===== src/rtl/uart_pkg.sv =====
// Shared types and constants for the memory-mapped UART transmitter.
// Build option: UART_TX_PARITY_EN adds an even-parity bit after the data bits.
package uart_pkg;

  localparam int unsigned DATA_W = 8;

  typedef enum logic [2:0] {
    ST_IDLE,
    ST_START,
    ST_DATA,
`ifdef UART_TX_PARITY_EN
    ST_PARITY,
`endif
    ST_STOP
  } tx_state_e;

  localparam logic REG_TXDATA = 1'b0;
  localparam logic REG_STATUS = 1'b1;

  localparam int unsigned STAT_FULL    = 0;
  localparam int unsigned STAT_EMPTY   = 1;
  localparam int unsigned STAT_BUSY    = 2;
  localparam int unsigned STAT_OVF     = 3;
  localparam int unsigned STAT_CNT_LSB = 4;
  localparam int unsigned STAT_CNT_W   = 5;

  // STATUS register image as returned on the load bus
  typedef struct packed {
    logic [22:0] rsvd;
    logic [4:0]  count;
    logic        ovf;
    logic        busy;
    logic        empty;
    logic        full;
  } status_t;

endpackage


===== src/rtl/uart_tx_fifo.sv =====
// Synchronous byte FIFO feeding the transmitter; push is accepted when full
// only if a pop happens on the same edge.
module uart_tx_fifo
  import uart_pkg::*;
#(
  parameter int unsigned DEPTH = 4
) (
  input  logic                    clk,
  input  logic                    rst_n,
  input  logic                    push,
  input  logic [DATA_W-1:0]       push_data,
  input  logic                    pop,
  output logic [DATA_W-1:0]       head_data_c,
  output logic                    full,
  output logic                    empty,
  output logic [$clog2(DEPTH):0]  count
);

  localparam int unsigned PTR_W = $clog2(DEPTH);
  localparam int unsigned CNT_W = PTR_W + 1;

  logic [DATA_W-1:0] mem [DEPTH];
  logic [PTR_W-1:0]  wr_ptr;
  logic [PTR_W-1:0]  rd_ptr;
  logic              do_push;
  logic              do_pop;
  logic [CNT_W-1:0]  count_d;

  always_comb begin
    do_pop  = pop && !empty;
    do_push = push && (!full || do_pop);
    count_d = count;
    if (do_push && !do_pop) begin
      count_d = count + CNT_W'(1);
    end else if (do_pop && !do_push) begin
      count_d = count - CNT_W'(1);
    end
  end

  // Pointers wrap naturally because DEPTH is a power of two
  always_ff @(posedge clk or negedge rst_n) begin
    if (!rst_n) begin
      wr_ptr <= '0;
      rd_ptr <= '0;
      count  <= '0;
      full   <= 1'b0;
      empty  <= 1'b1;
    end else begin
      if (do_push) wr_ptr <= wr_ptr + PTR_W'(1);
      if (do_pop)  rd_ptr <= rd_ptr + PTR_W'(1);
      count <= count_d;
      full  <= (count_d == CNT_W'(DEPTH));
      empty <= (count_d == '0);
    end
  end

  always_ff @(posedge clk) begin
    if (do_push) mem[wr_ptr] <= push_data;
  end

  assign head_data_c = mem[rd_ptr];

endmodule


===== src/rtl/mmio_uart_tx.sv =====
// Memory-mapped UART transmitter: TXDATA/STATUS register pair, byte FIFO and
// serialiser FSM. Build option: UART_TX_PARITY_EN inserts an even-parity bit.
module mmio_uart_tx
  import uart_pkg::*;
#(
  parameter logic [31:0] BASE_ADDR    = 32'h0000_1000,
  parameter int unsigned CLKS_PER_BIT = 16,
  parameter int unsigned FIFO_DEPTH   = 4
) (
  input  logic        clk,
  input  logic        rst_n,
  input  logic        write_enable,
  input  logic        read_enable,
  input  logic [31:0] mem_addr,
  input  logic [31:0] mem_write_data,
  output logic [31:0] mem_read_data,
  output logic        tx,
  output logic        irq
);

  localparam int unsigned BAUD_W = (CLKS_PER_BIT > 1) ? $clog2(CLKS_PER_BIT) : 1;
  localparam logic [BAUD_W-1:0] BAUD_LOAD = BAUD_W'(CLKS_PER_BIT - 1);
  localparam int unsigned CNT_W = $clog2(FIFO_DEPTH) + 1;
  localparam int unsigned BIT_W = 3;

  tx_state_e          state_q;
  tx_state_e          state_d;
  logic [BAUD_W-1:0]  baud_q;
  logic [BAUD_W-1:0]  baud_d;
  logic [BIT_W-1:0]   bit_q;
  logic [BIT_W-1:0]   bit_d;
  logic [DATA_W-1:0]  shift_q;
  logic [DATA_W-1:0]  shift_d;
  logic               tx_d;
  logic               baud_done;
`ifdef UART_TX_PARITY_EN
  logic               parity_q;
  logic               parity_d;
`endif

  logic               hit;
  logic               txdata_wr;
  logic               ovf_clr;
  logic               ovf_set;
  logic               ovf_q;
  status_t            status;

  logic               fifo_pop;
  logic [DATA_W-1:0]  fifo_head;
  logic               fifo_full;
  logic               fifo_empty;
  logic [CNT_W-1:0]   fifo_count;
  logic               unused_bits;

  assign unused_bits = ^{mem_addr[1:0], mem_write_data[31:DATA_W]};

  // Register decode; the low two address bits are don't-care
  always_comb begin
    hit       = (mem_addr[31:3] == BASE_ADDR[31:3]);
    txdata_wr = write_enable && hit && (mem_addr[2] == REG_TXDATA);
    ovf_clr   = write_enable && hit && (mem_addr[2] == REG_STATUS)
                && mem_write_data[STAT_OVF];
    ovf_set   = txdata_wr && fifo_full && !fifo_pop;
  end

  always_comb begin
    status       = '0;
    status.full  = fifo_full;
    status.empty = fifo_empty;
    status.busy  = (state_q != ST_IDLE);
    status.ovf   = ovf_q;
    status.count = STAT_CNT_W'(fifo_count);
    mem_read_data = (read_enable && hit && (mem_addr[2] == REG_STATUS))
                    ? 32'(status) : 32'h0;
  end

  assign irq = fifo_empty && (state_q == ST_IDLE);

  uart_tx_fifo #(
    .DEPTH (FIFO_DEPTH)
  ) u_fifo (
    .clk         (clk),
    .rst_n       (rst_n),
    .push        (txdata_wr),
    .push_data   (mem_write_data[DATA_W-1:0]),
    .pop         (fifo_pop),
    .head_data_c (fifo_head),
    .full        (fifo_full),
    .empty       (fifo_empty),
    .count       (fifo_count)
  );

  always_ff @(posedge clk or negedge rst_n) begin
    if (!rst_n) begin
      ovf_q <= 1'b0;
    end else if (ovf_set) begin
      ovf_q <= 1'b1;
    end else if (ovf_clr) begin
      ovf_q <= 1'b0;
    end
  end

  // State and datapath registers
  always_ff @(posedge clk or negedge rst_n) begin
    if (!rst_n) begin
      state_q  <= ST_IDLE;
      baud_q   <= '0;
      bit_q    <= '0;
      shift_q  <= '0;
      tx       <= 1'b1;
`ifdef UART_TX_PARITY_EN
      parity_q <= 1'b0;
`endif
    end else begin
      state_q  <= state_d;
      baud_q   <= baud_d;
      bit_q    <= bit_d;
      shift_q  <= shift_d;
      tx       <= tx_d;
`ifdef UART_TX_PARITY_EN
      parity_q <= parity_d;
`endif
    end
  end

  // Next-state logic
  always_comb begin
    state_d   = state_q;
    baud_done = (baud_q == '0);
    unique case (state_q)
      ST_IDLE:  if (!fifo_empty) state_d = ST_START;
      ST_START: if (baud_done) state_d = ST_DATA;
      ST_DATA: begin
        if (baud_done && (bit_q == BIT_W'(DATA_W - 1))) begin
`ifdef UART_TX_PARITY_EN
          state_d = ST_PARITY;
`else
          state_d = ST_STOP;
`endif
        end
      end
`ifdef UART_TX_PARITY_EN
      ST_PARITY: if (baud_done) state_d = ST_STOP;
`endif
      // Back-to-back frames go straight to the next start bit
      ST_STOP:  if (baud_done) state_d = fifo_empty ? ST_IDLE : ST_START;
      default:  state_d = ST_IDLE;
    endcase
  end

  // Datapath next values and registered serial output
  always_comb begin
    fifo_pop = 1'b0;
    baud_d   = baud_q;
    bit_d    = bit_q;
    shift_d  = shift_q;
    tx_d     = 1'b1;
`ifdef UART_TX_PARITY_EN
    parity_d = parity_q;
`endif

    if (state_d == ST_START && state_q != ST_START) begin
      fifo_pop = 1'b1;
      shift_d  = fifo_head;
`ifdef UART_TX_PARITY_EN
      parity_d = ^fifo_head;
`endif
    end

    if (state_d != state_q) begin
      baud_d = (state_d == ST_IDLE) ? '0 : BAUD_LOAD;
      bit_d  = '0;
    end else if (state_q == ST_DATA && baud_done) begin
      baud_d  = BAUD_LOAD;
      bit_d   = bit_q + BIT_W'(1);
      shift_d = shift_q >> 1;
    end else if (!baud_done) begin
      baud_d = baud_q - BAUD_W'(1);
    end

    unique case (state_d)
      ST_START:  tx_d = 1'b0;
      ST_DATA:   tx_d = shift_d[0];
`ifdef UART_TX_PARITY_EN
      ST_PARITY: tx_d = parity_d;
`endif
      default:   tx_d = 1'b1;
    endcase
  end

endmodule


===== config.mk =====
export PLATFORM = ihp-sg13g2
export DESIGN_NAME = mmio_uart_tx
export DESIGN_NICKNAME = d
export VERILOG_FILES = /design/src/rtl/uart_pkg.sv /design/src/rtl/uart_tx_fifo.sv /design/src/rtl/mmio_uart_tx.sv
export SDC_FILE = /design/constraint.sdc
export NUM_CORES = 1
export LEC_CHECK = 0
export BUFFER_PORTS_ARGS = -buffer_cell sg13g2_buf_2
export CORE_MARGIN = 20
export CORE_UTILIZATION = 27
export CTS_BUF_LIST = sg13g2_buf_8 sg13g2_buf_16
export DETAILED_ROUTE_END_ITERATION = 8
export HOLD_SLACK_MARGIN = 0.06
export PLACE_DENSITY_LB_ADDON = 0.2
export SLEW_MARGIN = 20
export SYNTH_ARGS = -nofsm -noshare
export SYNTH_HDL_FRONTEND = slang
export SYNTH_SLANG_ARGS = --single-unit
export TNS_END_PERCENT = 1

===== constraint.sdc =====
create_clock -name clk -period 1.52 [get_ports clk]
set_input_delay 0.076 -clock clk [delete_from_list [all_inputs] [get_ports clk]]
set_output_delay 0.076 -clock clk [all_outputs]
set_load 0.02 [all_outputs]

Word level (Yosys, flattened, before mapping). Memory sizes are Yosys's and may differ from the RTL's. Index checks and enable logic that the tools add are counted.

Bits in registers: 29. Memory bits (writable): 32. Bits of input ports: 68. Memories: 1.

Memory list: u_fifo.mem (words 4, width 8, read ports 1, clocked after Yosys merged registers in 0, wr ports 1, line uart_tx_fifo.sv:22) `logic [DATA_W-1:0] mem [DEPTH];`.

Add/sub/neg operators: 6. Eq/ne operators: 11. Mux-type cells: 24. Bitwise logic cells: 1. Reductions and logical operators: 29.

Operators with widths (number): $eq 29x10->1 const B (1); $mux 3 (8); $mux 8 (3); $logic_and 1x1->1 (16); $mux 4 (4); $pmux 3 s4 (1); $eq 3x2->1 const B (3); $logic_not 3->1 (3); $mux 7 (1); $add 3x1->3 const B (2); $eq 3x1->1 const B (2); $eq 3x3->1 const B (2); $mux 1 (6); $ne 3x1->1 const B (2); $logic_not 1->1 (5); $add 2x1->2 const B (2); $logic_not 4->1 (1); $reduce_bool 2->1 (2); $sub 4x1->4 const B (1); $ne 3x3->1 (1); $reduce_bool 3->1 (1); $sub 3x1->3 const B (1); $pmux 1 s2 (1); $logic_or 1x1->1 (1); $not 1->1 (1).

Depth between registers and ports, before layout. Gate-level depths: netlist of run 1.

Depth in word-level cells: 15. Mapped depth: 8.

Cells and area by module. A second synthesis of run 1 with hierarchy kept.

Cell total of the unflattened synthesis: 302. Area total of the unflattened synthesis: 5780.3 µm².

Modules (own cells, without submodules): uart_tx_fifo (instances 1, cells an instance 123, area each 3372.9 µm²); mmio_uart_tx (instances 1, cells an instance 179, area each 2407.3 µm²).

Least setup slack after synthesis of run 1. OpenSTA, ideal clock, no wires.

Path kind: reg2reg. From: reg baud_q[0]. To: reg tx. Setup time: 129 ps. Arrival time: 1208 ps. Data required time: 1391 ps. Path slack: 184 ps. Stages on the path, launching flop included: 7. Path through: dfrbpq_1 nor4_2 nand3_1 a21oi_2 mux2_2 nand3b_1 o21ai_1.

Word-level cells in the longest chain between the ends: 10.

Ends and longest elaborated chain: start, declared (line mmio_uart_tx.sv:28) `logic [BAUD_W-1:0] baud_q;`; start signal, assigned (line mmio_uart_tx.sv:116) `baud_q <= baud_d;`; $logic_not 4->1 * (line mmio_uart_tx.sv:129) `baud_done = (baud_q == '0);`; $logic_and 1x1->1 (line mmio_uart_tx.sv:134) `if (baud_done && (bit_q == BIT_W'(DATA_W - 1))) begin`; $mux 3 (line mmio_uart_tx.sv:134); $pmux 3 s4 (line mmio_uart_tx.sv:130) `unique case (state_q)`; $eq 3x1->1 (line mmio_uart_tx.sv:162) `if (state_d == ST_START && state_q != ST_START) begin`; $logic_and 1x1->1 (line mmio_uart_tx.sv:162); $mux 8 (line mmio_uart_tx.sv:162); $mux 8 (line mmio_uart_tx.sv:173) `end else if (state_q == ST_DATA && baud_done) begin`; $mux 8 * (line mmio_uart_tx.sv:170) `if (state_d != state_q) begin`; net shift_d[0] (line mmio_uart_tx.sv:33) `logic [DATA_W-1:0] shift_d;`; $pmux 1 s2 * (line mmio_uart_tx.sv:181) `unique case (state_d)`; end signal, assigned (line mmio_uart_tx.sv:119) `tx <= tx_d;`; end, declared (line mmio_uart_tx.sv:17) `output logic tx,`.

Mark *: on every way through the listed nets, which the timed path passes. The rest lies on a longest branch. A chain may end at the register's enable or synchronous reset.

Worst setup path after layout of run 1.
From: reg baud_q[0]. To: reg u_fifo.rd_ptr[1].

Word-level cells in the longest chain between the ends: 8.

Ends and longest elaborated chain: $logic_not 4->1 * (line mmio_uart_tx.sv:129); $logic_and 1x1->1 (line mmio_uart_tx.sv:134); $mux 3 (line mmio_uart_tx.sv:134); $pmux 3 s4 * (line mmio_uart_tx.sv:130); $eq 3x1->1 * (line mmio_uart_tx.sv:162); $logic_and 1x1->1 * (line mmio_uart_tx.sv:162); $mux 1 * (line mmio_uart_tx.sv:162); $logic_and 1x1->1 * (line uart_tx_fifo.sv:30) `do_pop = pop && !empty;`; end signal, assigned (line uart_tx_fifo.sv:50) `if (do_pop) rd_ptr <= rd_ptr + PTR_W'(1);`; end, declared (line uart_tx_fifo.sv:24) `logic [PTR_W-1:0] rd_ptr;`.

Every way passes the cells marked *; elsewhere a longest branch is shown, timed or not.

==> results of run 1 <==
==> cell type report <==
| class | instances | share of cell area |
|---|---|---|
| timing repair buffer | 88 | 0.116 |
| tie | 57 | 0.0566 |
| inverter | 10 | 0.00744 |
| clock inverter | 4 | 0.00298 |
| multi-input combinational | 174 | 0.313 |
| clock buffer | 17 | 0.102 |
| sequential | 60 | 0.402 |
==> stage by stage <==
stage,total power (W),setup WS [ps]
after CTS,0.00441,99.7
after floorplan,0.00217,184
final,0.00438,138
after global placement,0.00221,63.7
after global routing,0.00449,10.3
after detailed placement,0.00221,59.9
==> sequential cells by signal (all words and copies together) (netlist names) <==
signal,flops
u_fifo.mem,32
shift_q,8
baud_q,4
bit_q,3
u_fifo.count,3
state_q,2
u_fifo.rd_ptr,2
u_fifo.wr_ptr,2
ovf_q,1
tx,1
u_fifo.empty,1
u_fifo.full,1
==> kinds of logic after synthesis <==
group                  Yosys count  share of synthesized area
AO/OA/AOI/OAI                   31                     0.0569
buffers and inverters           47                     0.0657
AND/OR/NAND/NOR                 90                      0.156
multiplexers                    44                      0.171
flip-flops                      60                      0.524
XOR/XNOR                         9                     0.0233
other                            2                    0.00259
==> worst max-delay path: stages (launching register included) <==
cell and delay (ps):
dfrbpq_1 210, nor4_2 220, buf_1 190, and2_1 110
a21o_1 140, buf_1 190, nand2_1 90, xnor2_1 100
==> layout by cell type, fill, tap and decap left out, types with 2 or more instances in the layout <==
cell	netlist	final
dfrbpq_1	60	60
buf_2	0	56
mux2_1	34	34
tiehi	1	32
nand2_1	25	25
tielo	1	25
buf_1	32	20
buf_16	0	16
inv_1	10	14
o21ai_1	12	12
and2_1	11	11
dlygate4sd3_1	0	11
nor3_1	9	9
nor2_1	8	8
a22oi_1	8	8
mux4_1	8	8
nand3_1	7	7
nand4_1	6	6
xnor2_1	6	6
a21oi_1	6	6
nor4_2	5	5
and3_1	4	4
nor4_1	4	4
nand2b_1	4	4
nand3b_1	4	4
xor2_1	3	3
a21o_1	2	2
a21oi_2	2	2
mux2_2	2	2
==> metal layers <==
| layer | up-vias | part of all wire | GRT usage |
|---|---|---|---|
| Metal2 | 982 | 0.57 | 0.112 |
| Metal1 | 1230 | - | - |
| Metal5 | - | 0 | 0 |
| Metal3 | 11 | 0.42 | 0.0699 |
| Metal4 | 0 | 0.0081 | 0 |
==> path summary, 6_finish.rpt <==
| path | endpoint | slack, ps | depth (start not counted) | start |
|---|---|---|---|---|
| max | u_fifo.rd_ptr[1] | 140 | 7 | baud_q[0] |
| min | u_fifo.wr_ptr[0] | 180 | 5 | mem_addr[12] |
| max reg2reg | u_fifo.rd_ptr[1] | 140 | 7 | baud_q[0] |
| min reg2reg | shift_q[5] | 280 | 2 | shift_q[5] |
| max in group asynchronous | shift_q[5] | 720 | 4 | rst_n |
| min in group asynchronous | u_fifo.count[2] | 400 | 2 | rst_n |
==> Yosys cell counts, types with 3 or more instances <==
cell      instances  area [um2]
nor3_1            9        81.6
buf_1            32         232
nor4_1            4        43.5
o21ai_1          12         109
a21oi_1           6        54.4
nor2_1            8        58.1
nand4_1           6        65.3
xor2_1            3        43.5
mux4_1            8         305
nor4_2            5         109
and3_1            4        50.8
inv_1            10        54.4
buf_4             4        58.1
nand3_1           7        63.5
dfrbpq_1         60        2940
xnor2_1           6        87.1
and2_1           11        99.8
a22oi_1           8        86.8
nand2b_1          4        36.3
nand3b_1          4        50.8
nand2_1          25         181
mux2_1           34         617
==> where the power goes <==
part | switching (W) | total, W | internal (W)
combinational | 0.0000677 | 0.000112 | 0.0000440
clock | 0.000585 | 0.00216 | 0.00158
sequential | 0.00000000000708 | 0.00210 | 0.00210
==> timing repair <==
item,4_1_cts,5_1_grt
endpoints found under the setup margin,0,1
endpoints found under the hold margin,38,0
hold buffers,11,0
resized for setup,0,1
==> results.yml, run 1 <==
timing:
  rsz0062_at_grt: "no"
  period_needed_ps: 1380
  drv_fanout: 1
  finalCritPeriodShare: 0.909
  clock.fmax_ghz: 0.724
  worst_pin_slew_ps: 265
  slew_headroom: 0.894
  setup_tns_ps: 0
  drv_slew: 0
  hold_viol_final: 0
  fin_skew_ps: 5.25
  setup_violations: 0
  hold_ws_ps: 180
finish:
  finalNetCount: 476
  utilization: 0.364
  drive_gt1_frac: 0.202
  fillers: 1245
  num_antenna_cells: 0
  fin_area_mm2: 0.00731
  multi_input_area_mm2: 0.00229
  stdcell_count: 410
  area_delta_synth_final_pct: 30.4
  seqCellArea_mm2: 0.00294
critical_path:
  critPathCaptureType: "flop"
  worstPathArrival_ps: 1540
  cp_max_fo: 7
  crit_type: "reg2reg"
  crit_path_start_kind: "flop"
  crit_required_ps: 1680
synth:
  synthesis.area_mm2: 0.00561
  yosys_warnings: 1
  ys_types: 32
  synthFlopType: "dfrbpq_1"
  synth.avg_cell_area_um2: 19.8
  synth_seq_cells: 60
  postSynthCellCount: 283
  ys_seq_area_frac: 0.524
clock_tree:
  cts.sinks: 60
  clkSlewWorstSetupHoldPaths_ps: 30
  h-tree-depth: 4
  cts_root_buf: "buf_8"
  cts-buffers-inserted: 17
  cts.path.max_buffers: 2
  cts_tree: "built"
  insertion_delay_ps: 290
  cts_setup_buffers: 0
place:
  place.gp.congestion: 0.494
  dp.final_hpwl_um: 8350
  place_area_mm2: 0.00636
  post-place-cells: 378
  port_buffers: 50
floorplanning:
  fp.dieArea_mm2: 0.0339
  die_h_um: 184
  top_level_ports: 102
  start_util: 0.279
  fp.coreArea_mm2: 0.0201
  tap_cells: 0
  fp.dieW_um: 184
  num_rows: 37
job:
  drv_cap: 0
drt:
  drt-pass1-iter-count: 4
  wl_metal2_um: 6020
  remaining_drc_errors: 0
  wl_um: 10600
  via_per_inst: 5.42
  initialDrtViolationCount: 88
  metal3WireLength_um: 4500
  route.vias.total: 2223
  drt-wirelength-per-cell_um: 25.9
  ant_nets: 0
  dr_wl_metal4_um: 86
min_path:
  hold_path_class: "in2reg"
run_status:
  outcome: "finished, violations left"
  violations: "max-fanout violations"
pwr:
  vdd_drop_max_mv: 7.05
  power.density_mw_per_mm2: 599
  leakagePower_nw: 847
global_route:
  antenna_found_initial: 0
  grtUsageTotal: 0.0443
  overflow: 0
  grt_pass1_wl_um: 16400
  first_global_vias: 2495
  grt_max_degree: 17
No activity file was read; power rests on OpenSTA's default activity.
==> inputs of run 2 (changes only) <==
Settings changed: CORE_UTILIZATION 27 to 35.
==> run 2 against run 1 <==
Against the previous run: the run still ends with max-fanout violations unresolved; total power is 0.17% lower; sequential share of layout area down 0.19 points; worst hold slack worse by 3.2 ps; first-iteration DRC count fell by 3.4%; sequential power about the same; critical endpoint is now u_fifo.mem[3][3].
==> results.yml, run 2 (same netlist as run 1, synthesis figures left out) <==
pwr:
  power.total_w: 0.00437
  vdd_drop_max_mv: 9.28
  power.density_mw_per_mm2: 595
  leakagePower_nw: 549
global_route:
  first_global_vias: 2425
  grt_pass1_wl_um: 15700
  grtUsageTotal: 0.0503
  antenna_found_initial: 0
  overflow: 0
  grt_max_degree: 17
timing:
  drv_slew: 0
  clock.fmax_ghz: 0.703
  setup_tns_ps: 0
  finalCritPeriodShare: 0.935
  hold_viol_final: 0
  period_needed_ps: 1420
  drv_fanout: 1
  hold_ws_ps: 177
  rsz0062_at_grt: "no"
  worst_pin_slew_ps: 284
  setup_violations: 0
  slew_headroom: 0.887
  fin_skew_ps: 9.55
critical_path:
  crit_path_start: "baud_q[1]"
  cp_max_fo: 6
  reg2reg_slack_ps: 100
  crit_type: "reg2reg"
  crit_required_ps: 1690
  path_cells: "nor4_2 > a22oi_1 > a21oi_2 > and3_1 > buf_1 > mux2_1"
  worstSetupEndpoint: "u_fifo.mem[3][3]"
  worstPathArrival_ps: 1590
  ff2ff_path_depth: 6
  critPathCaptureType: "flop"
  cpPeakStageDelay_ps: 260
  timing.rr.end: "u_fifo.mem[3][3]"
  cp_slowest_cell: "nor4_2"
  crit_path_start_kind: "flop"
  r2r_start: "baud_q[1]"
run_status:
  outcome: "finished, violations left"
  violations: "max-fanout violations"
drt:
  drt-pass1-iter-count: 4
  via_per_inst: 5.41
  route.vias.total: 2246
  remaining_drc_errors: 0
  ant_nets: 0
  initialDrtViolationCount: 85
  drt-wirelength-per-cell_um: 24.3
  wl_um: 10100
floorplanning:
  fp.coreArea_mm2: 0.0153
  num_rows: 32
  tap_cells: 0
  start_util: 0.367
  fp.dieArea_mm2: 0.0278
  die_h_um: 167
  fp.dieW_um: 167
  top_level_ports: 102
clock_tree:
  cts.path.max_buffers: 2
  cts_root_buf: "buf_8"
  insertion_delay_ps: 290
  cts_tree: "built"
  cts-buffers-inserted: 17
  clkSlewWorstSetupHoldPaths_ps: 30
  h-tree-depth: 4
  cts.sinks: 60
finish:
  finalNetCount: 481
  num_antenna_cells: 0
  stdcell_count: 415
  drive_gt1_frac: 0.205
  regMostFlops: "u_fifo.mem"
  final_cell_mix: "60 x dfrbpq_1, 59 x buf_2, 34 x mux2_1, 32 x tiehi"
  area_delta_synth_final_pct: 31.0
  utilization: 0.481
  layout_commonest_cell: "dfrbpq_1"
  reg.largest.list: "u_fifo.mem: 32 flops, shift_q: 8 flops, baud_q: 4 flops"
  largest_reg_flops: 32
place:
  place.gp.congestion: 0.522
  dp.final_hpwl_um: 7760
  port_buffers: 50
  post-place-cells: 380
job:
  drv_cap: 0
min_path:
  hold_path_class: "in2reg"
==> run 2: changes by cell type in the layout (fill, tap and decap cells not counted) <==
cell,change
buf_1,+3
buf_2,+3
buf_4,-1
==> run 2: metal layers <==
layer   global-route usage  wire length (um)  vias up
Metal2               0.130              5960      989
Metal5                   0                 0        -
Metal1                   -                 -     1241
Metal4                   0                36        0
Metal3              0.0773              4090       16
==> run 2: what timing repair did <==
item / CTS / global route
hold buffers: 11 / 0
setup buffers: 0 / 3
hold endpoints to repair: 37 / 0
setup endpoints to repair: 0 / 16
resized for setup: 0 / 2
==> run 2: critical path, delay by kind of cell (launching register included) <==
family          cells  cell delay [ps]
flops               1              210
mux                 1              180
simple gates        2              430
buf+inv             1              140
compound gates      2              330
==> run 2: per-stage QoR <==
stage	area, um2	setup WS [ps]
floorplan	6010	184
global placement	6370	50.9
detailed placement	6370	51.8
CTS	7320	48.6
global route	7350	0.952
finish	7350	98.2
==> run 2: how the worst min path moves through the flow <==
stage / to / from / depth (start not counted)
floorplan: ovf_q / mem_addr[2] / 1
global placement: ovf_q / mem_addr[2] / 2
detailed placement: ovf_q / mem_addr[2] / 2
CTS: u_fifo.wr_ptr[0] / mem_addr[12] / 5
global route: u_fifo.wr_ptr[0] / mem_addr[12] / 5
finish: u_fifo.wr_ptr[0] / mem_addr[12] / 5
==> run 2: final cells by class <==
class | count | area [um2]
Clock buffer | 17 | 749
Clock inverter | 4 | 21.8
Fill cell | 853 | 7920
Inverter | 10 | 54.4
Multi-Input combinational cell | 174 | 2290
Sequential cell | 60 | 2940
Tie cell | 57 | 414
Timing Repair Buffer | 93 | 882
==> run 2: report_power, final <==
group	total [W]	switching [W]	internal [W]
Sequential	0.00210	0.00000000000683	0.00210
Clock	0.00216	0.000580	0.00158
Combinational	0.000109	0.0000649	0.0000440
Total	0.00437	0.000645	0.00373
==> inputs of run 3 (changes only) <==
Settings changed: CORE_ASPECT_RATIO set to 1.25, CORE_UTILIZATION 35 to 52.
==> run 3 against run 2 <==
Against the previous run: the run still ends with max-fanout violations unresolved; cell area is 0.79% lower; critical path depth up 2; non-clock buffer count decreased by 8; fmax increased by 2.8%; critical path type unchanged; global-route usage rose by 2.0 points; count of clock-buffer cells in the layout unchanged; clock power about the same; wire length decreased by 0.21%.
==> results.yml, run 3 (same netlist as run 1, synthesis figures left out) <==
finish:
  reg.largest.list: "u_fifo.mem: 32 flops, shift_q: 8 flops, baud_q: 4 flops"
  stdcell_count: 407
  fillers: 456
  area_delta_synth_final_pct: 29.9
  finalNetCount: 473
  fin_area_mm2: 0.00729
  largest_reg_flops: 32
  regMostFlops: "u_fifo.mem"
  num_antenna_cells: 0
  drive_gt1_frac: 0.201
  final_cell_mix: "60 x dfrbpq_1, 55 x buf_2, 34 x mux2_1, 32 x tiehi"
  utilization: 0.694
  layout_commonest_cell: "dfrbpq_1"
critical_path:
  crit_type: "reg2reg"
  cp_max_fo: 8
  critPathCaptureType: "flop"
  crit_path_start: "baud_q[0]"
  crit_path_start_kind: "flop"
  crit_buf_inv: 2
  crit_path_frequent_cell: "nand2_1"
  cp_slowest_cell: "dfrbpq_1"
  cpPeakStageDelay_ps: 210
  r2r_start: "baud_q[0]"
  cpLargestDelayFamily: "simple AND/OR/NAND/NOR gates"
  worstPathArrival_ps: 1550
  crit_required_ps: 1690
  path_cells: "nor4_2 > buf_1 > nand3_1 > a21oi_2 > buf_2 > nor2_1 > nand2_1 > nand2_1"
clock_tree:
  h-tree-depth: 4
  cts.sinks: 60
  cts_root_buf: "buf_8"
  cts_tree: "built"
  cts.path.max_buffers: 2
  insertion_delay_ps: 290
  clkSlewWorstSetupHoldPaths_ps: 30
  cts-buffers-inserted: 17
timing:
  rsz0062_at_grt: "no"
  period_needed_ps: 1380
  drv_slew: 0
  setup_tns_ps: 0
  slew_headroom: 0.894
  setup_violations: 0
  drv_fanout: 1
  fin_skew_ps: 6.39
  hold_viol_final: 0
  worst_pin_slew_ps: 265
  hold_ws_ps: 216
  finalCritPeriodShare: 0.910
  clock.fmax_ghz: 0.723
floorplanning:
  start_util: 0.534
  fp.dieW_um: 133
  fp.coreArea_mm2: 0.0105
  fp.dieArea_mm2: 0.0207
  tap_cells: 0
  top_level_ports: 102
  num_rows: 30
  die_h_um: 156
drt:
  ant_nets: 0
  wl_metal2_um: 6430
  drt-pass1-iter-count: 4
  wl_um: 10100
  drt-wirelength-per-cell_um: 24.7
  initialDrtViolationCount: 97
  via_per_inst: 5.53
  metal3WireLength_um: 3510
  remaining_drc_errors: 0
  route.vias.total: 2251
  dr_wl_metal4_um: 126
  routed.top_layer: "Metal4"
global_route:
  grt_max_degree: 17
  overflow: 0
  grtUsageTotal: 0.0700
  grt_pass1_wl_um: 15600
  antenna_found_initial: 0
  first_global_vias: 2354
pwr:
  leakagePower_nw: 259
  power.density_mw_per_mm2: 596
  vdd_drop_max_mv: 5.81
run_status:
  outcome: "finished, violations left"
  violations: "max-fanout violations"
job:
  drv_cap: 0
place:
  dp.final_hpwl_um: 7900
  place.gp.congestion: 0.478
  place_area_mm2: 0.00634
  post-place-cells: 375
  port_buffers: 50
min_path:
  hold_path_class: "in2reg"
  min_from: "write_enable"
==> run 3: changes by cell type in the layout (fill, tap and decap cells not counted), sizes merged <==
cell,delta
buf,-8
==> run 3: path summary, 6_finish.rpt <==
path | to | slack (ps) | cells past startpoint
setup / recovery | shift_q[5] | 140 | 8
hold / removal | u_fifo.empty | 220 | 5
setup reg to reg | shift_q[5] | 140 | 8
hold reg to reg | shift_q[1] | 280 | 2
max in group asynchronous | state_q[0] | 830 | 3
min in group asynchronous | ovf_q | 410 | 2
==> run 3: power breakdown <==
group | switching [W] | total, W | internal (W)
clock network | 0.000552 | 0.00213 | 0.00158
registers | 0.00000000000689 | 0.00210 | 0.00210
logic | 0.0000661 | 0.000110 | 0.0000436
total | 0.000619 | 0.00434 | 0.00373
==> run 3: worst reg2reg max path: cells and delay by family (launching register included) <==
family                 cells  stage delay [ps]
buffers and inverters      2              340
AND/OR/NAND/NOR            5              610
AO/OA/AOI/OAI              1              110
flip-flops                 1              210
==> run 3: layer usage <==
metal,global-route usage,vias to the layer above
Metal4,0,0
Metal3,0.0913,20
Metal5,0,-
Metal1,-,1230
Metal2,0.204,1001
==> run 3: metrics by stage <==
step	total power [W]	setup WS, ps
floorplan	0.00217	184
global placement	0.00221	42.6
detailed placement	0.00221	36.6
CTS	0.00438	73.3
global route	0.00446	15.9
finish	0.00434	137
==> run 3: cell type report <==
class	instances	area, um2	area share
inverter	10	54.4	0.00747
multi-input combinational	174	2290	0.314
tie	57	414	0.0567
sequential	60	2940	0.403
clock inverter	4	21.8	0.00299
clock buffer	17	749	0.103
timing repair buffer	85	824	0.113
==> run 3: timing repair <==
item | CTS | global route
setup buffers | 0 | 0
resized for setup | 0 | 1
hold buffers | 11 | 0
hold endpoints to repair | 37 | 0
endpoints found under the setup margin | 0 | 1
